**src/rtl/input_conditioner.sv**
```systemverilog
// Gamepad input conditioner: synchronizes, debounces, and turns buttons into snake moves and control pulses.
// Latency: a clean level change reaches btn_state after DEBOUNCE_CYCLES+2 clocks; mov commits the cycle after a vsync fall.
// Backpressure: none; the block accepts every input cycle, and a newer direction request replaces an uncommitted one.
module input_conditioner #(
   parameter int DEBOUNCE_CYCLES = 252000,
   parameter int CNT_W           = 18
) (
   input  logic       clk,
   input  logic       rst_n,
   input  logic [5:0] btn_raw,
   input  logic       vsync,
   output logic [5:0] btn_state,
   output logic [3:0] mov,
   output logic       dir_changed,
   output logic       start_pulse,
   output logic       rst_snake_pulse
);

   // One-hot directions, same bit order as btn_raw[3:0]
   localparam logic [3:0] DIR_UP    = 4'b0001;
   localparam logic [3:0] DIR_DOWN  = 4'b0010;
   localparam logic [3:0] DIR_LEFT  = 4'b0100;
   localparam logic [3:0] DIR_RIGHT = 4'b1000;

   // Terminal count: the level is accepted on the cycle the counter sits here
   localparam logic [CNT_W-1:0] CNT_LAST = CNT_W'(DEBOUNCE_CYCLES - 1);

   logic [5:0]            btn_meta_q, btn_sync_q;
   logic                  vs_meta_q, vs_sync_q, vs_dly_q;
   logic [5:0][CNT_W-1:0] cnt_q, cnt_d;
   logic [5:0]            btn_state_q, btn_state_d;
   logic [5:0]            rise_c;
   logic [3:0]            mov_q, mov_d;
   logic [3:0]            pend_q, pend_d;
   logic                  pend_vld_q, pend_vld_d;
   logic                  dir_changed_q, dir_changed_d;
   logic                  start_q, rst_snake_q;
   logic                  req_vld;
   logic [3:0]            req_dir;
   logic                  req_ok;
   logic                  frame_edge;

   // Swap up<->down and left<->right
   function automatic logic [3:0] opposite(input logic [3:0] d);
      return {d[2], d[3], d[0], d[1]};
   endfunction

   // Two-flop synchronizers; vsync idles high so its flops reset to 1
   always_ff @(posedge clk or negedge rst_n) begin
      if (!rst_n) begin
         btn_meta_q <= '0;
         btn_sync_q <= '0;
         vs_meta_q  <= 1'b1;
         vs_sync_q  <= 1'b1;
         vs_dly_q   <= 1'b1;
      end else begin
         btn_meta_q <= btn_raw;
         btn_sync_q <= btn_meta_q;
         vs_meta_q  <= vsync;
         vs_sync_q  <= vs_meta_q;
         vs_dly_q   <= vs_sync_q;
      end
   end

   // Per-bit debounce: count while the input disagrees, accept at terminal count, clear on any agreement
   always_comb begin
      cnt_d       = cnt_q;
      btn_state_d = btn_state_q;
      rise_c      = '0;
      for (int i = 0; i < 6; i++) begin
         if (btn_sync_q[i] == btn_state_q[i]) begin
            cnt_d[i] = '0;
         end else if (cnt_q[i] == CNT_LAST) begin
            cnt_d[i]       = '0;
            btn_state_d[i] = btn_sync_q[i];
            rise_c[i]      = btn_sync_q[i];
         end else begin
            cnt_d[i] = cnt_q[i] + CNT_W'(1);
         end
      end
   end

   // Priority encode simultaneous direction rises: up, down, left, right
   always_comb begin
      req_vld = 1'b1;
      req_dir = DIR_RIGHT;
      if (rise_c[0])      req_dir = DIR_UP;
      else if (rise_c[1]) req_dir = DIR_DOWN;
      else if (rise_c[2]) req_dir = DIR_LEFT;
      else if (rise_c[3]) req_dir = DIR_RIGHT;
      else                req_vld = 1'b0;
   end

   assign req_ok     = req_vld && (req_dir != mov_q) && (req_dir != opposite(mov_q));
   assign frame_edge = vs_dly_q & ~vs_sync_q;

   // Move bookkeeping: snake reset wins, else commit pending at frame edge, and a new request lands in pending
   always_comb begin
      mov_d         = mov_q;
      pend_d        = pend_q;
      pend_vld_d    = pend_vld_q;
      dir_changed_d = 1'b0;
      if (rise_c[5]) begin
         mov_d      = DIR_RIGHT;
         pend_vld_d = 1'b0;
      end else begin
         if (frame_edge && pend_vld_q) begin
            mov_d         = pend_q;
            pend_vld_d    = 1'b0;
            dir_changed_d = 1'b1;
         end
         // A request arriving on the boundary cycle waits for the next frame
         if (req_ok) begin
            pend_d     = req_dir;
            pend_vld_d = 1'b1;
         end
      end
   end

   // State registers for debounce, moves and output pulses
   always_ff @(posedge clk or negedge rst_n) begin
      if (!rst_n) begin
         cnt_q         <= '0;
         btn_state_q   <= '0;
         mov_q         <= DIR_RIGHT;
         pend_q        <= DIR_RIGHT;
         pend_vld_q    <= 1'b0;
         dir_changed_q <= 1'b0;
         start_q       <= 1'b0;
         rst_snake_q   <= 1'b0;
      end else begin
         cnt_q         <= cnt_d;
         btn_state_q   <= btn_state_d;
         mov_q         <= mov_d;
         pend_q        <= pend_d;
         pend_vld_q    <= pend_vld_d;
         dir_changed_q <= dir_changed_d;
         start_q       <= rise_c[4];
         rst_snake_q   <= rise_c[5];
      end
   end

   assign btn_state       = btn_state_q;
   assign mov             = mov_q;
   assign dir_changed     = dir_changed_q;
   assign start_pulse     = start_q;
   assign rst_snake_pulse = rst_snake_q;

endmodule
```
**config.mk**
```make
export PLATFORM = ihp-sg13g2
export DESIGN_NAME = input_conditioner
export DESIGN_NICKNAME = d
export VERILOG_FILES = /design/src/rtl/input_conditioner.sv
export SDC_FILE = /design/constraint.sdc
export NUM_CORES = 1
export LEC_CHECK = 0
export BUFFER_PORTS_ARGS = -buffer_cell sg13g2_buf_2
export CORE_MARGIN = 24
export CORE_UTILIZATION = 45
export DETAILED_ROUTE_END_ITERATION = 8
export GPL_ROUTABILITY_DRIVEN = 0
export PLACE_DENSITY_LB_ADDON = 0.05
export REMOVE_ABC_BUFFERS = 1
export SYNTH_ARGS = -nofsm -noshare
export SYNTH_HDL_FRONTEND = slang
export SYNTH_SLANG_ARGS = --single-unit
```
**constraint.sdc**
```tcl
create_clock -name clk -period 1.92 [get_ports clk]
set_input_delay 0.096 -clock clk [delete_from_list [all_inputs] [get_ports clk]]
set_output_delay 0.096 -clock clk [all_outputs]
set_load 0.1 [all_outputs]
```
==> results.sh, run 1 <==
export IMPL_status="complete, but fails checks"
export IMPL_violations="max-fanout violations"
export IMPL_synthCells=620
export IMPL_tns_ns=0
export IMPL_period_needed_ns=1.684
export IMPL_yosys_top_cells_count="141 x dfrbpq_1, 120 x nor2_1, 61 x xor2_1, 52 x nand2_1, 46 x xnor2_1"
export IMPL_post_route_period_util_pct=87.69
export IMPL_synth_area_sq_um=11800
export IMPL_start_kind="flop"
export IMPL_die_h_um=209.9
export IMPL_dp_slack_ns=0.1483
export IMPL_clockRootBuffer="buf_8"
export IMPL_wl_per_cell_um=23.08
export IMPL_hold_path_class="input pin to flop"
export IMPL_ys_seq_area_share_pct=58.55
export IMPL_vdd_drop_max_v=0.009603
export IMPL_tightest_slew_ns=0.3249
export IMPL_ant_nets=0
export IMPL_grt_max_degree=17
export IMPL_tritoncts="done"
export IMPL_slew_headroom_pct=87.04
export IMPL_grt_antenna_before_repair=0
export IMPL_yosys_warnings=1
export IMPL_diodes=0
export IMPL_worstSetupPathType="flop to flop"
export IMPL_worstPathMaxFanout=6
export IMPL_dr_pass1_iters=4
export IMPL_taps=0
export IMPL_ys_flop_type="dfrbpq_1"
export IMPL_r2r_start="cnt_q[0]"
export IMPL_place_hpwl_um=11640
export IMPL_numCtsBuffers=49
export IMPL_setup_viol=0
export IMPL_avgSynthCellArea_sq_um=19.03
export IMPL_synthDistinctLibCells=29
export IMPL_grt_pass1_wl_um=27890
export IMPL_ys_ff_latch=141
export IMPL_crit_end="pend_q[1]"
export IMPL_power_density_nw_per_um2=563.1
export IMPL_cts_buffer_depth=3
export IMPL_crit_required_ns=2.17
export IMPL_p_int_mw=6.549
export IMPL_final_util_pct=53.20
export IMPL_synth_most_common_cell="dfrbpq_1"
export IMPL_maxCapViolCount=0
export IMPL_r2r_end="pend_q[1]"
export IMPL_drv_fanout=1
export IMPL_drv_slew=0
export IMPL_clk_pin_slew_ns=0.02
export IMPL_core_sq_um=25680
export IMPL_post_synth_top_area_cell="dfrbpq_1"
export IMPL_drtIter0Drc=158
export IMPL_fp_dieW_um=209.9
export IMPL_vias=4280
export IMPL_grt_overflow=0
export IMPL_vias_per_cell=6.037
export IMPL_fin_ws_ns=0.2363
export IMPL_drt_total_wl_um=16360
export IMPL_htreeDepth=5
export IMPL_grt_pass1_vias=4615
export IMPL_synth_top_area_share_pct=58.55
export IMPL_pwr_share_comb_pct=1.5
export IMPL_sequentialPowerShare_pct=52.6
export IMPL_grt_use_total_pct=5.272
export IMPL_die_area_sq_um=44060
export IMPL_worstSetupEndpointType="flop"
export IMPL_finalPower_mw=7.693
export IMPL_rows=42
export IMPL_whs_ns=0.1839
export IMPL_synth_area_leaders="dfrbpq_1 59%, xor2_1 7.5%, nor2_1 7.4%, xnor2_1 5.7%, nand2_1 3.2%"
export IMPL_ff2ff_setup_slack_ns=0.24
export IMPL_fmax_ghz=0.5939
export IMPL_switching_share_pct=14.85
export IMPL_fin_nets=707
export IMPL_pin_count=22
export IMPL_drive_gt1_share_pct=11.57
export IMPL_area_growth_syn_to_layout_pct=15.81
export IMPL_arrival_ns=1.93
export IMPL_fin_skew_ns=0.008604
export IMPL_power_leakage_nw=836.1
export IMPL_drc=0
export IMPL_hold_viol_final=0
export IMPL_port_buffers=21
export IMPL_clkPwrFrac_pct=45.9
export IMPL_cts_sink_count=141
export IMPL_reg2reg_depth=8
export IMPL_p_sw_mw=1.142
export IMPL_start_util_pct=45.94
export IMPL_rsz0062_at_grt="false"
export IMPL_startpoint="cnt_q[0]"
export IMPL_clk_latency_ns=0.37
[registers in the layout, summed over array words and instances (netlist names)]
| register | flops |
|---|---|
| btn_meta_q | 6 |
| btn_state | 6 |
| btn_sync_q | 6 |
| cnt_q | 108 |
| dir_changed | 1 |
| mov | 4 |
| pend_q | 4 |
| pend_vld_q | 1 |
| rst_snake_pulse | 1 |
| start_pulse | 1 |
| vs_dly_q | 1 |
| vs_meta_q | 1 |
| vs_sync_q | 1 |
[kinds of logic after synthesis]
kind of cell	count (synthesis)	synth area share (%)
AO/OA/AOI/OAI	6	0.4922
XOR/XNOR	107	13.17
AND/OR/NAND/NOR	307	22.98
flip-flops	141	58.55
multiplexers	12	1.846
buffers and inverters	47	2.968
[power by group through the flow]
stage	logic, mW	registers (mW)	clock network [mW]
floorplan	0.0427	4.07	0
global placement	0.110	4.07	0
detailed placement	0.111	4.08	0
CTS	0.122	4.04	3.59
global route	0.132	4.05	3.74
finish	0.118	4.04	3.53
[worst min-delay path by stage]
stage	start	slack, ns	end	cells after the start
2_1_floorplan	btn_raw[0]	0.13	btn_meta_q[0]	0
3_3_place_gp	btn_meta_q[1]	0.19	btn_sync_q[1]	0
3_5_place_dp	btn_raw[1]	0.19	btn_meta_q[1]	1
4_1_cts	btn_raw[1]	0.17	btn_meta_q[1]	2
5_1_grt	btn_raw[3]	0.16	btn_meta_q[3]	2
6_report	btn_raw[3]	0.18	btn_meta_q[3]	2
[cell type report]
cell class                 instances  area [sq um]
sequential                       141          6907
clock buffer                      49          1504
inverter                          14         76.20
multi-input combinational        432          4540
fill                            1377         12020
clock inverter                    13         70.76
timing repair buffer              60         564.3
[per-layer routing]
metal	global-route usage, %	vias up	routed length, um
Metal5	0	-	0
Metal4	0	0	105
Metal2	12.93	1949	8901
Metal1	-	2310	-
Metal3	8.611	21	7357
[cells in the final DEF (no fill, tap or decap)]
| cell type | instances |
|---|---|
| and4_1 | 16 |
| and2_1 | 14 |
| nor3_2 | 2 |
| or4_1 | 1 |
| xor2_1 | 61 |
| buf_4 | 2 |
| nand2b_1 | 12 |
| buf_16 | 16 |
| dlygate4sd3_1 | 8 |
| nand3b_1 | 3 |
| or2_1 | 4 |
| nor2b_1 | 10 |
| nand2_1 | 52 |
| buf_2 | 23 |
| nand3_1 | 26 |
| inv_1 | 27 |
| a21o_1 | 1 |
| dfrbpq_1 | 141 |
| and4_2 | 3 |
| nor2_1 | 120 |
| nor4_2 | 2 |
| nand4_1 | 17 |
| buf_1 | 27 |
| mux2_1 | 12 |
| or4_2 | 1 |
| buf_8 | 33 |
| nor3_1 | 8 |
| xnor2_1 | 46 |
| and3_1 | 3 |
| o21ai_1 | 5 |
| nor4_1 | 13 |
[worst max-delay path, stage by stage (launching register included)]
cell and delay (ns):
dfrbpq_1 0.23, and4_1 0.23, nand2_1 0.13, nor4_2 0.28
nor2_1 0.14, or4_1 0.22, nand4_1 0.06, buf_4 0.11
mux2_1 0.16
[through the flow]
step | instances | area, sq um
floorplan | 587 | 11520
global placement | 638 | 11940
detailed placement | 638 | 11940
CTS | 708 | 13650
global route | 709 | 13660
finish | 709 | 13660
[what timing repair did]
item / in CTS / in global routing
setup buffers: 0 / 1
hold buffers: 8 / 0
endpoints found under the setup margin: 0 / 4
resized for setup: 0 / 0
hold endpoints to repair: 8 / 0
Power figures use the tool's default switching activity.
==> inputs of run 2 (changes only) <==
--- a/config.mk
+++ b/config.mk
@@ -7,11 +7,12 @@
 export LEC_CHECK = 0
 export BUFFER_PORTS_ARGS = -buffer_cell sg13g2_buf_2
 export CORE_MARGIN = 24
-export CORE_UTILIZATION = 45
+export CORE_UTILIZATION = 60
 export DETAILED_ROUTE_END_ITERATION = 8
 export GPL_ROUTABILITY_DRIVEN = 0
 export PLACE_DENSITY_LB_ADDON = 0.05
 export REMOVE_ABC_BUFFERS = 1
+export SLEW_MARGIN = 20
 export SYNTH_ARGS = -nofsm -noshare
 export SYNTH_HDL_FRONTEND = slang
 export SYNTH_SLANG_ARGS = --single-unit
==> run 2 against run 1 <==
  * The run still ends with max-fanout violations unresolved
  * Non-clock buffer count rose by 2
  * Setup slack got worse by 0.012 ns
  * Cell count rose by 0.28%
  * Via count rose by 0.33%
  * Clock power barely moved
  * Sequential power barely moved
  * Power fell by 0.15%
  * Critical path depth did not move
  * Die area fell by 20%
  * Cell area barely moved
  * Largest cell class unchanged
  * Largest power group unchanged
==> results.sh, run 2 (synthesis results as in run 1) <==
export IMPL_violations="max-fanout violations"
export IMPL_fp_dieW_um=188.2
export IMPL_drc=0
export IMPL_vias_per_cell=6.039
export IMPL_dr_pass1_iters=4
export IMPL_dp_cells=642
export IMPL_status="complete, but fails checks"
export IMPL_clockRootBuffer="buf_8"
export IMPL_regMostFlops="cnt_q"
export IMPL_post_route_period_util_pct=88.34
export IMPL_arrival_ns=1.94
export IMPL_cts_sink_count=141
export IMPL_worstPathMaxFanout=5
export IMPL_rows=36
export IMPL_diodes=0
export IMPL_final_cell_count_no_fill=711
export IMPL_die_h_um=188.2
export IMPL_die_area_sq_um=35430
export IMPL_vias=4294
export IMPL_start_kind="flop"
export IMPL_crit_required_ns=2.16
export IMPL_fin_nets=709
export IMPL_hold_path_class="input pin to asynchronous set/reset pin"
export IMPL_port_buffers=21
export IMPL_worstSetupPathType="flop to flop"
export IMPL_hold_viol_final=0
export IMPL_grt_max_degree=17
export IMPL_regArea_sq_um=6907
export IMPL_postPlaceCellArea_sq_um=11960
export IMPL_tritoncts="done"
export IMPL_fmax_ghz=0.5896
export IMPL_ff2ff_setup_slack_ns=0.22
export IMPL_fin_skew_ns=0.006032
export IMPL_maxCapViolCount=0
export IMPL_place_hpwl_um=11450
export IMPL_rsz0062_at_grt="false"
export IMPL_wl_per_cell_um=22.91
export IMPL_grt_use_total_pct=6.431
export IMPL_pin_count=22
export IMPL_worstSetupEndpointType="flop"
export IMPL_grt_pass1_vias=4540
export IMPL_drive_gt1_share_pct=10.97
export IMPL_taps=0
export IMPL_grt_pass1_wl_um=27660
export IMPL_final_common_cell="dfrbpq_1"
export IMPL_layout_common_cells="141 x dfrbpq_1, 120 x nor2_1, 61 x xor2_1"
export IMPL_final_area_sq_um=13650
export IMPL_slew_headroom_pct=86.70
export IMPL_htreeDepth=5
export IMPL_numCtsBuffers=49
export IMPL_multi_input_area_sq_um=4540
export IMPL_setup_viol=0
export IMPL_grt_antenna_before_repair=0
export IMPL_drv_fanout=1
export IMPL_fill_cells=814
export IMPL_tightest_slew_ns=0.3336
export IMPL_startpoint="cnt_q[0]"
export IMPL_area_growth_syn_to_layout_pct=15.70
export IMPL_power_leakage_nw=434.8
export IMPL_tns_ns=0
export IMPL_largest_reg_flops=108
export IMPL_power_density_nw_per_um2=562.7
export IMPL_drv_slew=0
export IMPL_r2r_start="cnt_q[0]"
export IMPL_vdd_drop_max_v=0.01069
export IMPL_period_needed_ns=1.696
export IMPL_cts_buffer_depth=3
export IMPL_ant_nets=0
export IMPL_start_util_pct=61.85
export IMPL_drt_total_wl_um=16290
export IMPL_clk_latency_ns=0.37
export IMPL_clk_pin_slew_ns=0.03
export IMPL_grt_overflow=0
export IMPL_core_sq_um=19070
export IMPL_drtIter0Drc=157
[run 2: per-stage QoR]
step / util [%] / setup WS [ns] / hold slack (ns) / power (mW)
after global placement: 62.71 / 0.2934 / 0.1845 / 4.179
after detailed placement: 62.71 / 0.2163 / 0.1842 / 4.185
after floorplan: - / 0.2960 / 0.1282 / 4.113
final: 71.57 / 0.2239 / 0.07813 / 7.681
after CTS: 71.57 / 0.1985 / 0.07539 / 7.721
after global routing: 71.57 / 0.06363 / 0.08717 / 7.881
[run 2: final timing paths]
check	to	depth (start not counted)
min in group clk	btn_sync_q[3]	0
worst max-delay path	pend_q[1]	8
max in group asynchronous	cnt_q[103]	4
worst min register to register	btn_sync_q[3]	0
worst max register to register	pend_q[1]	8
worst min-delay path	btn_meta_q[1]	2
[run 2: where the power goes]
group | total [mW] | switching [mW] | internal, mW
Combinational | 0.117 | 0.0738 | 0.0428
Sequential | 4.04 | 0.0263 | 4.02
Clock | 3.52 | 1.03 | 2.49
[run 2: per-layer routing]
layer / vias to the layer above / GRT usage, % / routed length, um
Metal1: 2318 / - / -
Metal2: 1921 / 16.69 / 9020
Metal3: 53 / 9.746 / 7046
Metal4: 2 / 0.07468 / 219
Metal5: - / 0 / 2
[run 2: final cells by class]
class	count	share of cell area, %
repair buffers	62	4.041
flip-flops and latches	141	50.60
clock inverters	13	0.5184
inverters	14	0.5583
clock buffers	49	11.02
multi-input cells	432	33.26
[run 2: worst max-delay path, stage by stage, from the launching register on]
cell	delay [ns]
dfrbpq_1	0.23
and4_1	0.22
nand2_1	0.12
nor4_2	0.23
buf_1	0.14
nor2_1	0.06
nand3_1	0.05
nand4_1	0.31
mux2_1	0.21
[run 2: timing repair]
item / in CTS / in global routing
setup buffers: 0 / 0
hold buffers: 7 / 0
gates resized for setup: 0 / 0
endpoints found under the hold margin: 7 / 0
==> inputs of run 3 (changes only) <==
--- a/config.mk
+++ b/config.mk
@@ -5,11 +5,13 @@
 export SDC_FILE = /design/constraint.sdc
 export NUM_CORES = 1
 export LEC_CHECK = 0
-export BUFFER_PORTS_ARGS = -buffer_cell sg13g2_buf_2
+export ABC_AREA = 1
 export CORE_MARGIN = 24
-export CORE_UTILIZATION = 60
+export CORE_UTILIZATION = 62
 export DETAILED_ROUTE_END_ITERATION = 8
+export DONT_BUFFER_PORTS = 1
 export GPL_ROUTABILITY_DRIVEN = 0
+export HOLD_SLACK_MARGIN = 0.15
 export PLACE_DENSITY_LB_ADDON = 0.05
 export REMOVE_ABC_BUFFERS = 1
 export SLEW_MARGIN = 20
==> run 3 against run 2 <==
  * The run ends with negative hold slack, max-fanout violations unresolved
  * Count of clock-buffer cells in the layout unchanged
  * Synthesized cell count grew 27%
  * Critical path depth grew 4
  * Sequential power about the same
  * Largest cell class unchanged
==> results.sh, run 3 <==
export IMPL_worstPathMaxFanout=6
export IMPL_drc=0
export IMPL_final_common_cell="nor2_1"
export IMPL_start_util_pct=64.00
export IMPL_fin_skew_ns=0.01299
export IMPL_vdd_drop_max_v=0.005361
export IMPL_synthCells=790
export IMPL_finalPower_mw=7.620
export IMPL_grt_pass1_wl_um=30330
export IMPL_slowest_stage="dfrbpq_1"
export IMPL_arrival_ns=1.92
export IMPL_worstSetupPathType="flop to flop"
export IMPL_ys_ff_latch=141
export IMPL_grt_max_degree=142
export IMPL_crit_path_frequent_cell="nor2b_2"
export IMPL_avgSynthCellArea_sq_um=15.40
export IMPL_synth_most_common_cell="nor2_1"
export IMPL_ant_nets=0
export IMPL_fmax_ghz=0.5980
export IMPL_regMostFlops="cnt_q"
export IMPL_slew_headroom_pct=81.77
export IMPL_postCtsHoldBufs=14
export IMPL_core_sq_um=19010
export IMPL_period_needed_ns=1.672
export IMPL_vias_per_cell=5.850
export IMPL_power_density_nw_per_um2=542.7
export IMPL_tightest_slew_ns=0.4571
export IMPL_htreeDepth=5
export IMPL_drt_total_wl_um=17350
export IMPL_numCtsBuffers=49
export IMPL_fin_ws_ns=0.2477
export IMPL_diodes=0
export IMPL_start_kind="flop"
export IMPL_grt_pass1_vias=5349
export IMPL_pin_count=22
export IMPL_synth_area_leaders="dfrbpq_1 57%, nor2_1 10%, nor3_1 7.6%, nand2_1 6.0%, inv_1 5.5%"
export IMPL_die_h_um=188.1
export IMPL_place_hpwl_um=12040
export IMPL_drv_fanout=1
export IMPL_cts_buffer_depth=3
export IMPL_drive_gt1_share_pct=10.39
export IMPL_drv_slew=0
export IMPL_dp_cells=800
export IMPL_fp_dieW_um=188.1
export IMPL_synth_area_sq_um=12170
export IMPL_wl_per_cell_um=19.81
export IMPL_tritoncts="done"
export IMPL_cts_resized=0
export IMPL_max_stage_delay_ns=0.20
export IMPL_drtIter0Drc=278
export IMPL_cts_setup_buffers=0
export IMPL_clk_pin_slew_ns=0.03
export IMPL_synthDistinctLibCells=23
export IMPL_final_util_pct=73.87
export IMPL_cts_sink_count=141
export IMPL_power_leakage_nw=402.3
export IMPL_grt_overflow=0
export IMPL_grt_use_total_pct=6.878
export IMPL_maxCapViolCount=0
export IMPL_taps=0
export IMPL_ys_flop_type="dfrbpq_1"
export IMPL_hold_path_class="input pin to asynchronous set/reset pin"
export IMPL_ys_seq_area_share_pct=56.78
export IMPL_yosys_warnings=1
export IMPL_post_route_period_util_pct=87.10
export IMPL_rows=36
export IMPL_final_area_sq_um=14040
export IMPL_clockRootBuffer="buf_8"
export IMPL_vias=5125
export IMPL_post_synth_top_area_cell="dfrbpq_1"
export IMPL_synth_top_area_share_pct=56.78
export IMPL_final_cell_count_no_fill=876
export IMPL_violations="negative hold slack, max-fanout violations"
export IMPL_setup_viol=0
export IMPL_yosys_top_cells_count="169 x nor2_1, 141 x dfrbpq_1, 123 x inv_1, 102 x nor3_1, 100 x nand2_1"
export IMPL_crit_required_ns=2.17
export IMPL_worstSetupEndpointType="flop"
export IMPL_die_area_sq_um=35370
export IMPL_port_buffers=0
export IMPL_clk_latency_ns=0.37
export IMPL_postPlaceCellArea_sq_um=12240
export IMPL_status="complete, but fails checks"
export IMPL_fin_nets=874
export IMPL_cp_cell_sequence="nand2_1 > nor2b_2 > nand2_2 > nor2b_2 > nand3_1 > nor2_2 > nand2_1 > nor2b_2 > nand3_1 > nor3_2 > nand2b_1 > nor2b_1"
export IMPL_whs_ns=-0.1613
export IMPL_rsz0062_at_grt="false"
export IMPL_grt_antenna_before_repair=0
export IMPL_dr_pass1_iters=4
export IMPL_area_growth_syn_to_layout_pct=15.42
export IMPL_dp_slack_ns=0.2590
export IMPL_layout_common_cells="169 x nor2_1, 141 x dfrbpq_1, 136 x inv_1"
export IMPL_largest_reg_flops=108
export IMPL_hold_viol_final=141
export IMPL_tns_ns=0
==> run 3: power breakdown <==
group	switching [mW]	total, mW	internal, mW
Clock	1.03	3.52	2.49
Sequential	0.0155	4.03	4.01
Combinational	0.0400	0.0754	0.0353
Total	1.09	7.62	6.53
==> run 3: critical path: cells and delay by family, from the launching register on <==
family           cells  cell delay, ns
AND/OR/NAND/NOR     12            1.36
flip-flops           1            0.20
==> run 3: layer usage <==
layer	up-vias	wire length, um	GRT usage (%)
Metal1	2787	-	-
Metal2	2291	9716	17.41
Metal3	47	7501	10.82
Metal4	0	133	0.01245
Metal5	-	0	0
==> run 3: worst paths after layout <==
check                      slack [ns]  depth (start not counted)           from             to
setup / recovery                 0.25                         12      cnt_q[90]     cnt_q[105]
hold / removal                  -0.16                          0          rst_n     cnt_q[104]
setup reg to reg                 0.25                         12      cnt_q[90]     cnt_q[105]
hold reg to reg                  0.19                          0  btn_meta_q[2]  btn_sync_q[2]
max in group asynchronous        1.99                          0          rst_n      cnt_q[79]
min in group clk                 0.19                          0  btn_meta_q[2]  btn_sync_q[2]
==> run 3: cell families after synthesis <==
family	synth area share, %
and+or+nand+nor	34.06
AOI/OAI and AO/OA	1.566
DFF	56.78
xor gates and xnor gates	1.432
muxes	0.2983
buffers and inverters	5.861
==> run 3: layout make-up <==
| type | instances | area [sq um] |
|---|---|---|
| fillers | 822 | 4966 |
| multi-input cells | 520 | 4545 |
| clock buffers | 49 | 1504 |
| inverters | 123 | 669.5 |
| repair buffers | 30 | 344.7 |
| flip-flops and latches | 141 | 6907 |
| clock inverters | 13 | 70.76 |
